File: config.mk
export PLATFORM = ihp-sg13g2
export DESIGN_NAME = rear_light_ctrl
export DESIGN_NICKNAME = d
export VERILOG_FILES = /design/src/rtl/rear_light_ctrl.sv
export SDC_FILE = /design/constraint.sdc
export NUM_CORES = 1
export LEC_CHECK = 0
export ABC_AREA = 1
export BUFFER_PORTS_ARGS = -buffer_cell sg13g2_buf_4
export CORE_AREA = 20 20 83 86
export CTS_BUF_LIST = sg13g2_buf_4
export DETAILED_ROUTE_END_ITERATION = 10
export DIE_AREA = 0 0 103 106
export PLACE_DENSITY = 0.41
export RECOVER_POWER = 50
export SYNTH_ARGS = -nofsm -noshare
export SYNTH_HDL_FRONTEND = slang
export SYNTH_HIERARCHICAL = 1
export SYNTH_SLANG_ARGS = --single-unit
File: constraint.sdc
create_clock -name clk -period 2.5 [get_ports clk]
set_clock_uncertainty 0.1 [all_clocks]
set_input_delay 0.125 -clock clk [delete_from_list [all_inputs] [get_ports clk]]
set_output_delay 0.125 -clock clk [all_outputs]
set_load 0.02 [all_outputs]
File: src/rtl/rear_light_ctrl.sv
// Rear-light sequencer: synchronized button presses step the light mode,
// plus fast/slow blink square waves and an optional inactivity timeout.

module blink_gen #(
    parameter int HALF = 2
) (
    input  logic clk,
    input  logic rst,
    input  logic run,
    output logic blink
);
    localparam int W = (HALF > 1) ? $clog2(HALF) : 1;

    logic [W-1:0] cnt;

    // Counter and output snap back to 0/1 at the same edge run drops.
    always_ff @(posedge clk or posedge rst) begin
        if (rst) begin
            cnt   <= '0;
            blink <= 1'b1;
        end else if (!run) begin
            cnt   <= '0;
            blink <= 1'b1;
        end else if (cnt == W'(HALF - 1)) begin
            cnt   <= '0;
            blink <= ~blink;
        end else begin
            cnt   <= cnt + 1'b1;
        end
    end
endmodule

module rear_light_ctrl #(
    parameter int FAST_HALF = 2,
    parameter int SLOW_HALF = 8,
    parameter int TIMEOUT   = 0
) (
    input  logic       clk,
    input  logic       rst,
    input  logic       btn_in,
    output logic [1:0] state,
    output logic       fast_blink,
    output logic       slow_blink,
    output logic       press
);
    typedef enum logic [1:0] {
        OFF    = 2'b00,
        ON     = 2'b01,
        FLASH1 = 2'b10,
        FLASH2 = 2'b11
    } mode_t;

    mode_t state_q, state_d;
    logic  s1, s2, prev;
    logic  timeout_hit;

    always_ff @(posedge clk or posedge rst) begin
        if (rst) begin
            s1   <= 1'b0;
            s2   <= 1'b0;
            prev <= 1'b0;
        end else begin
            s1   <= btn_in;
            s2   <= s1;
            prev <= s2;
        end
    end

    assign press = s2 & ~prev;

    generate
        if (TIMEOUT > 0) begin : g_timeout
            localparam int IW = $clog2(TIMEOUT + 1);
            logic [IW-1:0] idle_cnt;

            assign timeout_hit = (state_q != OFF) && !press &&
                                 (idle_cnt == IW'(TIMEOUT - 1));

            always_ff @(posedge clk or posedge rst) begin
                if (rst)
                    idle_cnt <= '0;
                else if (press || state_q == OFF || timeout_hit)
                    idle_cnt <= '0;
                else
                    idle_cnt <= idle_cnt + 1'b1;
            end
        end else begin : g_no_timeout
            assign timeout_hit = 1'b0;
        end
    endgenerate

    always_ff @(posedge clk or posedge rst) begin
        if (rst) state_q <= OFF;
        else     state_q <= state_d;
    end

    // A press outranks a timeout landing in the same cycle.
    always_comb begin
        state_d = state_q;
        if (press) begin
            case (state_q)
                OFF:     state_d = ON;
                ON:      state_d = FLASH1;
                FLASH1:  state_d = FLASH2;
                default: state_d = OFF;
            endcase
        end else if (timeout_hit) begin
            state_d = OFF;
        end
    end

    assign state = state_q;

    // Blink runs only while staying in its mode, so entry and exit both
    // see the idle values at the state-change edge.
    blink_gen #(.HALF(FAST_HALF)) u_fast (
        .clk   (clk),
        .rst   (rst),
        .run   (state_q == FLASH1 && state_d == FLASH1),
        .blink (fast_blink)
    );

    blink_gen #(.HALF(SLOW_HALF)) u_slow (
        .clk   (clk),
        .rst   (rst),
        .run   (state_q == FLASH2 && state_d == FLASH2),
        .blink (slow_blink)
    );
endmodule

== Word level (Yosys, flattened, before mapping) ==
Index checks and enable logic that the tools add are counted.

* Bits in registers: 11
* Bits of input ports: 3
* Output and inout bits: 5

* Add/sub/neg operators: 2
* Equality and inequality tests: 8
* Muxes and demuxes: 10
* Bitwise operators: 4
* Reductions and logical operators: 3

{| class="wikitable"
|+ Operators by type and width
! operator !! number
|-
| 2-bit equality test (second input constant) || 4
|-
| 1-bit 2-to-1 mux || 6
|-
| 3-bit 2-to-1 mux || 2
|-
| 2-bit case mux with 3 select lines || 1
|-
| 2-bit != test (second input constant) || 2
|-
| 3-bit by 1-bit adder with 3-bit output (second input constant) || 1
|-
| 3-bit equality test (second input constant) || 1
|-
| 1-bit NOT || 3
|-
| 2-bit by 1-bit equality test with 1-bit output (second input constant) || 1
|-
| 1-bit logical AND || 2
|-
| 2-bit logical NOT || 1
|-
| 2-bit 2-to-1 mux || 1
|-
| 1-bit adder (second input constant) || 1
|-
| 1-bit AND || 1
|}

== Longest topological paths before layout ==
Gate-level depths: netlist of run 1.

* Depth in word-level cells: 6
* Mapped depth: 5

== Cells and area by module ==
The synthesis of run 1 kept the hierarchy.

{| class="wikitable"
|+ Modules (own cells, without submodules)
! module !! times used !! cells an instance !! area each (µm²)
|-
| rear_light_ctrl || 1 || 18 || 353.8
|-
| blink_gen at u_slow || 1 || 18 || 312.1
|-
| blink_gen at u_fast || 1 || 9 || 157.9
|}

== Worst setup path before layout of run 1 ==
OpenSTA, ideal clock, no wires.

* Path type: register -> register
* Start: register state_q[0] (netlist: state[0])
* End: register u_slow.blink
* Data arrival time: 0.689 ns
* Required time: 2.281 ns
* Setup slack: 1.592 ns
* Stages on the path, launching flop included: 5
* Buffers on the path: 0
* Clock period less this slack: 0.908 ns
* Cell sequence: dfrbpq_1 -> inv_1 -> nor3_1 -> nand3_1 -> nand2_1

* Word-level cells in the longest chain between the ends: 6
* Elaborated cells between the ends (all ways): 10

{| class="wikitable"
|+ RTL lines
! what !! RTL line !! text
|-
| from (decl) || 53 || <nowiki>mode_t state_q, state_d;</nowiki>
|-
| from (signal assigned) || 94 || <nowiki>else state_q <= state_d;</nowiki>
|-
| 2-bit equality test, or another cell as far along || 101 || <nowiki>case (state_q)</nowiki>
|-
| 2-bit case mux with 3 select lines || 101 ||
|-
| 2-bit 2-to-1 mux || 100 || <nowiki>if (press) begin</nowiki>
|-
| 2-bit equality test || 126 || <nowiki>.run (state_q == FLASH2 && state_d == FLASH2),</nowiki>
|-
| 1-bit logical AND (*) || 126 ||
|-
| 2-bit != test (no source line) / 1-bit 2-to-1 mux (equally long branches) || n/a ||
|-
| to (signal assigned) || 26 || <nowiki>blink <= ~blink;</nowiki>
|-
| to (decl) || 10 || <nowiki>output logic blink</nowiki>
|}

Mark *: on every way between the ends. The rest lies on a longest branch, timed or not.
A chain may end at the register's enable or synchronous reset.

== Worst setup path after layout of run 1 ==
Same ends and word-level chain as after synthesis.

==> results_dict.tcl, run 1 <==
set metrics [dict create \
    layout_setup_ws_ns 1.56 \
    drt_iter0_drc 13 \
    start_kind "register" \
    wl_metal3_um 503 \
    hp-class "reg -> reg" \
    clk_latency_ns 0.17 \
    syn_to_final_growth_pct 19.4 \
    synth_area_um2 824 \
    setup_tns_ns 0 \
    drv_slew 0 \
    cts_tree "built" \
    totalWireLength_mm 1.14 \
    dieArea_um2 10900 \
    maxSlewHeadroom_pct 89.4 \
    grt_pass1_vias 328 \
    min_period_over_period_pct 37.7 \
    drive_above_1_share_pct 28.1 \
    combPwrFrac_pct 16.8 \
    period_needed_ns 0.942 \
    worstSetupPathType "reg -> reg" \
    dp.cells 52 \
    cts_setup_buffers 0 \
    die_y_um 106 \
    antenna_found_initial 0 \
    cp_slowest_cell "nor3_1" \
    power.switching_uw 94.9 \
    p_per_area_nw_per_um2 465 \
    fin_total_pwr_uw 457 \
    grt_max_degree 7 \
    cp-end-kind "register" \
    track_usage_pct 1.79 \
    path_clk_slew_ns 0.04 \
    setup_viol 0 \
    syn_nets 48 \
    switching_share_pct 20.7 \
    worstMarginPinSlew_ns 0.267 \
    pwr-share-clk_pct 17.8 \
    fp.dieW_um 103 \
    drt_pass1_iterations 2 \
    cts_repair_resize_count 0 \
    crit_chain "inv_1 > nor3_1 > nand3_1 > nand2_1" \
    grt_setup_unrepaired "no" \
    slowest_delay_ns 0.25 \
    taps 0 \
    gp_routability_congestion 0.453 \
    yosysSeqAreaShare_pct 65.4 \
    p_seq_share_pct 65.4 \
    cts_num_sinks 11 \
    avgRoutedWirePerCell_um 20.0 \
    drc_errors 0 \
    drv_fanout 0 \
    ant_nets 0 \
    synth_cell_types 13 \
    max_freq_mhz 1060 \
    worstPathRequired_ns 2.45 \
    via_count 304 \
    grt_overflow_total 0 \
    highest_layer "Metal3" \
    port_buffers 7 \
    p_leak_uw 0.178 \
    row_count 16 \
    dp.final_hpwl_um 920 \
    yosysWarnings 5 \
    maxCapViolations 0 \
    core_area_um2 3770 \
    io_pins 8 \
    stdcell_count 57 \
    worstPathMaxFanout 5 \
    n_antenna_cell 0 \
    crit_arrival_ns 0.89 \
    hold_viol_final 0 \
    wl_metal2_um 634 \
    numCtsBuffers 3 \
    cts_root_buf "buf_4" \
    synthCells 45 \
    via_per_inst 5.33 \
    start_util_pct 21.8 \
    ir_drop_mv 2.18 \
    status "finished, final reports clean" \
    h-tree-depth 1 \
    grt_pass1_wl_mm 1.96 \
    internal_power_uw 362 \
    pre_cts_slack_ns 1.58 \
    nets 61 \
    ys_ff_latch 11 \
    cts_buffer_depth 2 \
    syn_avg_cell_area_um2 18.3 \
    wl_metal4_um 0 \
]
==> layout by cell type, fill, tap and decap left out, types with 2 or more instances in the layout <==
cell      instances
nand2_1           4
nand3_1           5
nor3_1            2
dfrbpq_1         11
buf_4             9
nand2_2           3
inv_1            10
nor2b_1           3
nor2_2            3
==> per-stage QoR <==
stage | hold slack [ns] | area [µm²] | utilization, %
6_report | 0.0990 | 983 | 26.1
5_1_grt | 0.107 | 983 | 26.1
4_1_cts | 0.0871 | 991 | 26.3
3_5_place_dp | 0.0877 | 925 | 24.5
3_3_place_gp | 0.0840 | 925 | 24.5
2_1_floorplan | 0.0572 | 824 | -
==> cells in the mapped netlist <==
| cell type | instances | share of area [%] |
|---|---|---|
| xnor2_1 | 1 | 1.8 |
| inv_1 | 9 | 5.9 |
| a21oi_1 | 1 | 1.1 |
| dfrbpq_1 | 11 | 65 |
| nor2_1 | 1 | 0.88 |
| nand3_1 | 5 | 5.5 |
| nor2_2 | 3 | 4.0 |
| nor3_1 | 2 | 2.2 |
| o21ai_1 | 1 | 1.1 |
| nand2_2 | 3 | 4.0 |
| nor2b_1 | 3 | 3.3 |
| nand2_1 | 4 | 3.5 |
| inv_4 | 1 | 1.3 |
==> worst paths after layout <==
| check | from | to | slack, ns | depth (start not counted) |
|---|---|---|---|---|
| hold reg to reg | s1$_DFF_PP0_ | s2$_DFF_PP0_ | 0.1 | 0 |
| min in group asynchronous | rst | u_fast/blink$_DFFE_PP1P_ | 0.11 | 2 |
| max in group asynchronous | rst | state[0]$_DFF_PP0_ | 2.08 | 2 |
| setup / recovery | state[0]$_DFF_PP0_ | u_slow/blink$_DFFE_PP1P_ | 1.56 | 4 |
| setup reg to reg | state[0]$_DFF_PP0_ | u_slow/blink$_DFFE_PP1P_ | 1.56 | 4 |
| hold / removal | s1$_DFF_PP0_ | s2$_DFF_PP0_ | 0.1 | 0 |
==> registers in the layout (all words and copies together) (netlist names) <==
signal / count
s1: 1
state: 2
u_fast/blink: 1
s2: 1
u_fast/cnt: 1
u_slow/cnt: 3
prev: 1
u_slow/blink: 1
==> cells by family after synthesis <==
kind of cell	count (synthesis)	synth area share, %
compound gates	2	2.20
xor+xnor	1	1.76
flops	11	65.4
buf+inv	10	7.27
simple gates	21	23.3
==> area by class of cell <==
| cell class | count | area (µm²) |
|---|---|---|
| Fill cell | 265 | 2790 |
| Sequential cell | 11 | 539 |
| Multi-Input combinational cell | 24 | 225 |
| Clock buffer | 3 | 43.5 |
| Timing Repair Buffer | 8 | 111 |
| Inverter | 10 | 59.9 |
| Clock inverter | 1 | 5.44 |
==> power by group through the flow <==
stage / Combinational (µW) / Clock [µW] / Sequential [µW]
2_1_floorplan: 38.4 / 0 / 307
3_3_place_gp: 79.1 / 0 / 302
3_5_place_dp: 77.2 / 0 / 303
4_1_cts: 79.2 / 85.8 / 299
5_1_grt: 84.5 / 92.4 / 302
6_report: 76.7 / 81.5 / 299
==> layer usage <==
metal   up-vias  track usage (%)
Metal1      170                -
Metal4        0                0
Metal2      134             4.51
Metal3        0             2.90
Metal5        -                0
==> critical path: cells and delay by family, from the launching register on <==
kind	cells	cell delay (ns)
DFF	1	0.22
buffers and inverters	1	0.07
and+or+nand+nor	3	0.43
==> timing repair <==
item / in CTS / in global routing
hold endpoints to repair: 1 / 0
endpoints found under the setup margin: 0 / 0
hold buffers: 1 / 0
No activity file was read; power rests on OpenSTA's default activity.
==> run 2: changes to the inputs <==
Clock period 2.5 ns to 0.9 ns, I/O delays scaled along.
==> results_dict.tcl, run 2 (synthesis results as in run 1) <==
set metrics [dict create \
    status "finished, final reports clean" \
    ff2ff_path_depth 5 \
    setup_tns_ns 0 \
    n_fill_cell 270 \
    avgRoutedWirePerCell_um 21.5 \
    maxSlewHeadroom_pct 92.9 \
    multiInputGateArea_um2 232 \
    switching_share_pct 21.9 \
    totalWireLength_mm 1.25 \
    hp-start "s1$_DFF_PP0_" \
    start_kind "register" \
    track_usage_pct 1.91 \
    dp.final_hpwl_um 915 \
    drv_fanout 0 \
    via_count 315 \
    h-tree-depth 1 \
    drt_pass1_iterations 2 \
    wl_metal2_um 753 \
    cts_setup_buffers 0 \
    p_per_area_nw_per_um2 1290 \
    dp.cells 52 \
    dieArea_um2 10900 \
    stdcell_count 58 \
    hold_path_end "s2$_DFF_PP0_" \
    rr_endpoint "u_slow/cnt[2]$_DFF_PP0_" \
    grt_pass1_vias 339 \
    grt_pass1_wl_mm 2.07 \
    drt_iter0_drc 14 \
    period_needed_ns 0.828 \
    worstPathRequired_ns 0.75 \
    power.switching_uw 280 \
    cts_root_buf "buf_4" \
    hp-class "reg -> reg" \
    worstReg2RegStart "s2$_DFF_PP0_" \
    whs_path_depth 0 \
    drc_errors 0 \
    path_clk_slew_ns 0.04 \
    grt_setup_unrepaired "no" \
    cts_buffer_depth 2 \
    nets 62 \
    highest_layer "Metal4" \
    io_pins 8 \
    grt_max_degree 7 \
    p_seq_share_pct 65.1 \
    n_antenna_cell 0 \
    gp_routability_congestion 0.453 \
    largest_reg_flops 3 \
    cts_num_sinks 11 \
    wl_metal3_um 478 \
    layout_common_cells "inv_1, dfrbpq_1, buf_4" \
    maxCapViolations 0 \
    combPwrFrac_pct 16.3 \
    clk_latency_ns 0.17 \
    antenna_found_initial 0 \
    r2r_setup_slack_ns 0.09 \
    fp.dieW_um 103 \
    setup_viol 0 \
    core_area_um2 3770 \
    syn_to_final_growth_pct 20.7 \
    drv_slew 0 \
    numCtsBuffers 3 \
    worstPathMaxFanout 5 \
    wl_metal4_um 16 \
    via_per_inst 5.43 \
    hold_viol_final 0 \
    crit_arrival_ns 0.68 \
    cts_tree "built" \
    ant_nets 0 \
    min_period_over_period_pct 91.9 \
    pwr-share-clk_pct 18.5 \
    p_leak_uw 0.176 \
    regArea_um2 541 \
    cp-end-kind "output port" \
    drive_above_1_share_pct 25.9 \
    ir_drop_mv 3.18 \
    worstSetupPathType "reg -> out" \
    port_buffers 7 \
    top_register "u_slow/cnt" \
    grt_overflow_total 0 \
    row_count 16 \
    internal_power_uw 1000 \
    max_freq_mhz 1210 \
    taps 0 \
    die_y_um 106 \
    worstMarginPinSlew_ns 0.179 \
    start_util_pct 21.8 \
]
==> run 2: area by class of cell <==
class | count | area share, %
clock inverters | 1 | 0.547
flip-flops and latches | 11 | 54.4
inverters | 10 | 6.02
multi-input cells | 24 | 23.4
clock buffers | 3 | 4.38
repair buffers | 9 | 11.3
==> run 2: worst max-delay path, cell delays in order, from the launching register on <==
cell and delay, ns:
dfrbpq_1 0.22, inv_4 0.04, nor2_2 0.11, buf_4 0.14
==> run 2: what timing repair did <==
item | in CTS | in global routing
gates resized for setup | 0 | 1
hold buffers | 2 | 0
endpoints found under the hold margin | 3 | 0
setup endpoints to repair | 0 | 2
==> run 2: per-layer routing <==
metal   up-vias  track usage, %
Metal5        -               0
Metal4        0               0
Metal3        4            2.63
Metal2      136            5.43
Metal1      175               -
==> run 2: how the worst max path moves through the flow <==
stage	start	endpoint	slack (ns)
CTS	state[0]$_DFF_PP0_	u_slow/blink$_DFFE_PP1P_	0.05
finish	s2$_DFF_PP0_	press	0.07
global route	s2$_DFF_PP0_	u_slow/blink$_DFFE_PP1P_	0.01
global placement	state[1]$_DFF_PP0_	u_fast/cnt$_DFF_PP0_	0.1
floorplan	state[0]$_DFF_PP0_	u_slow/blink$_DFFE_PP1P_	0.07
detailed placement	state[0]$_DFF_PP0_	u_slow/blink$_DFFE_PP1P_	0.08
==> run 2: power by group through the flow <==
stage | logic [µW] | clock network, µW | registers [µW]
floorplan | 114 | 0 | 853
global placement | 227 | 0 | 840
detailed placement | 223 | 0 | 840
CTS | 232 | 248 | 831
global route | 234 | 262 | 842
finish | 209 | 238 | 835
==> run 2: per-stage QoR <==
stage	total power, µW	util [%]	setup WS (ns)	area (µm²)	hold WS, ns
after global routing	1340	26.3	0.0116	994	0.119
after CTS	1310	26.9	0.0535	1010	0.111
after floorplan	967	-	0.0675	831	-0.0228
final	1280	26.3	0.0725	994	0.105
after detailed placement	1060	24.7	0.0768	933	0.0376
after global placement	1070	24.7	0.0955	933	0.0371
==> run 3: changes to the inputs <==
Settings changed: CORE_AREA 20 20 83 86 to 18 18 81 84, DIE_AREA 0 0 103 106 to 0 0 99 102.
Clock period 0.9 ns to 0.85 ns, I/O delays scaled along.
==> results_dict.tcl, run 3 (synthesis results as in run 1) <==
set metrics [dict create \
    start_kind "register" \
    drt_pass1_iterations 3 \
    avgRoutedWirePerCell_um 19.5 \
    drc_errors 0 \
    dp.final_hpwl_um 879 \
    p_per_area_nw_per_um2 1350 \
    maxCapViolations 0 \
    via_count 307 \
    setup_viol 0 \
    grt_max_degree 7 \
    fin_total_pwr_uw 1390 \
    drive_above_1_share_pct 33.3 \
    io_pins 8 \
    pre_cts_slack_ns 0.0456 \
    cp_slowest_cell "dfrbpq_2" \
    setup_tns_ns 0 \
    syn_to_final_growth_pct 24.2 \
    clk_latency_ns 0.17 \
    core_area_um2 4010 \
    min_period_over_period_pct 93.7 \
    worstPathRequired_ns 0.80 \
    slowest_delay_ns 0.20 \
    taps 0 \
    hold_viol_final 0 \
    start_util_pct 20.5 \
    row_count 17 \
    path_clk_slew_ns 0.04 \
    h-tree-depth 1 \
    grt_setup_unrepaired "yes" \
    nets 64 \
    grt_pass1_wl_mm 1.84 \
    n_antenna_cell 0 \
    maxSlewHeadroom_pct 92.5 \
    n_fill_cell 279 \
    cts_root_buf "buf_4" \
    crit_arrival_ns 0.75 \
    hp-class "reg -> reg" \
    gp_routability_congestion 0.441 \
    cp-end-kind "register" \
    p_leak_uw 0.191 \
    crit_chain "inv_4 > nor2_2 > nor3_1 > nor2b_1" \
    via_per_inst 5.12 \
    stdcell_count 60 \
    max_freq_mhz 1260 \
    track_usage_pct 1.80 \
    ir_drop_mv 12.6 \
    drv_fanout 0 \
    status "finished, final reports clean" \
    fp.dieW_um 99 \
    worstMarginPinSlew_ns 0.188 \
    totalWireLength_mm 1.17 \
    cts_buffer_depth 2 \
    cts_tree "built" \
    layout_common_cells "inv_1, dfrbpq_1, buf_4" \
    antenna_found_initial 0 \
    layout_setup_ws_ns 0.0535 \
    drt_iter0_drc 12 \
    cts_num_sinks 11 \
    dieArea_um2 10100 \
    die_y_um 102 \
    port_buffers 7 \
    largest_reg_flops 3 \
    drv_slew 0 \
    period_needed_ns 0.797 \
    numCtsBuffers 3 \
    grt_pass1_vias 330 \
    top_register "u_slow/cnt" \
    ant_nets 0 \
    worstPathMaxFanout 5 \
    worstSetupPathType "reg -> reg" \
    dp.cells 53 \
    grt_overflow_total 0 \
]
[run 3: cell types whose count changed in the layout (fill, tap and decap cells not counted)]
cell	before	now
inv_2	0	2
dfrbpq_2	1	3
dfrbpq_1	10	8
inv_1	10	8
buf_1	3	4
buf_4	6	7
[run 3: layer usage]
layer,vias to the layer above,track usage [%],wire length [µm]
Metal1,176,-,-
Metal2,131,4.28,604
Metal3,0,3.05,566
Metal4,0,0,0
Metal5,-,0,0
[run 3: layout make-up]
class / instances / area [µm²] / share of cell area (%)
clock buffers: 3 / 43.5 / 4.26
clock inverters: 1 / 5.44 / 0.532
inverters: 10 / 63.5 / 6.21
multi-input cells: 24 / 232 / 22.7
flip-flops and latches: 11 / 544 / 53.2
repair buffers: 11 / 134 / 13.1
[run 3: path summary, 6_finish.rpt]
kind                              start                  endpoint  slack (ns)  cells past startpoint
min in group asynchronous           rst  u_fast/blink$_DFFE_PP1P_        0.38                      3
hold / removal             s1$_DFF_PP0_              s2$_DFF_PP0_         0.1                      0
setup reg to reg           s2$_DFF_PP0_      u_fast/cnt$_DFF_PP0_        0.05                      4
setup / recovery           s2$_DFF_PP0_      u_fast/cnt$_DFF_PP0_        0.05                      4
hold reg to reg            s1$_DFF_PP0_              s2$_DFF_PP0_         0.1                      0
max in group asynchronous           rst              s1$_DFF_PP0_        0.15                      3
[run 3: power by group]
part | internal (µW) | switching [µW]
combinational | 122 | 127
sequential | 834 | 54.8
clock | 133 | 116
total | 1090 | 298
[run 3: critical path, delay by kind of cell (launching register included)]
family | cells | cell delay (ns)
AND/OR/NAND/NOR | 3 | 0.35
buffers and inverters | 1 | 0.03
flip-flops | 1 | 0.20
[run 3: timing repair]
item | CTS | global route
hold endpoints to repair | 3 | 0
setup buffers | 0 | 1
hold buffers | 2 | 0
setup endpoints to repair | 0 | 7
gates resized for setup | 0 | 5
[run 3: metrics by stage]
stage | instance area, µm² | hold slack [ns] | util (%)
floorplan | 831 | -0.0253 | -
global placement | 940 | 0.0347 | 23.4
detailed placement | 940 | 0.0348 | 23.4
CTS | 1020 | 0.0970 | 25.5
global route | 1020 | 0.0980 | 25.5
finish | 1020 | 0.0964 | 25.5
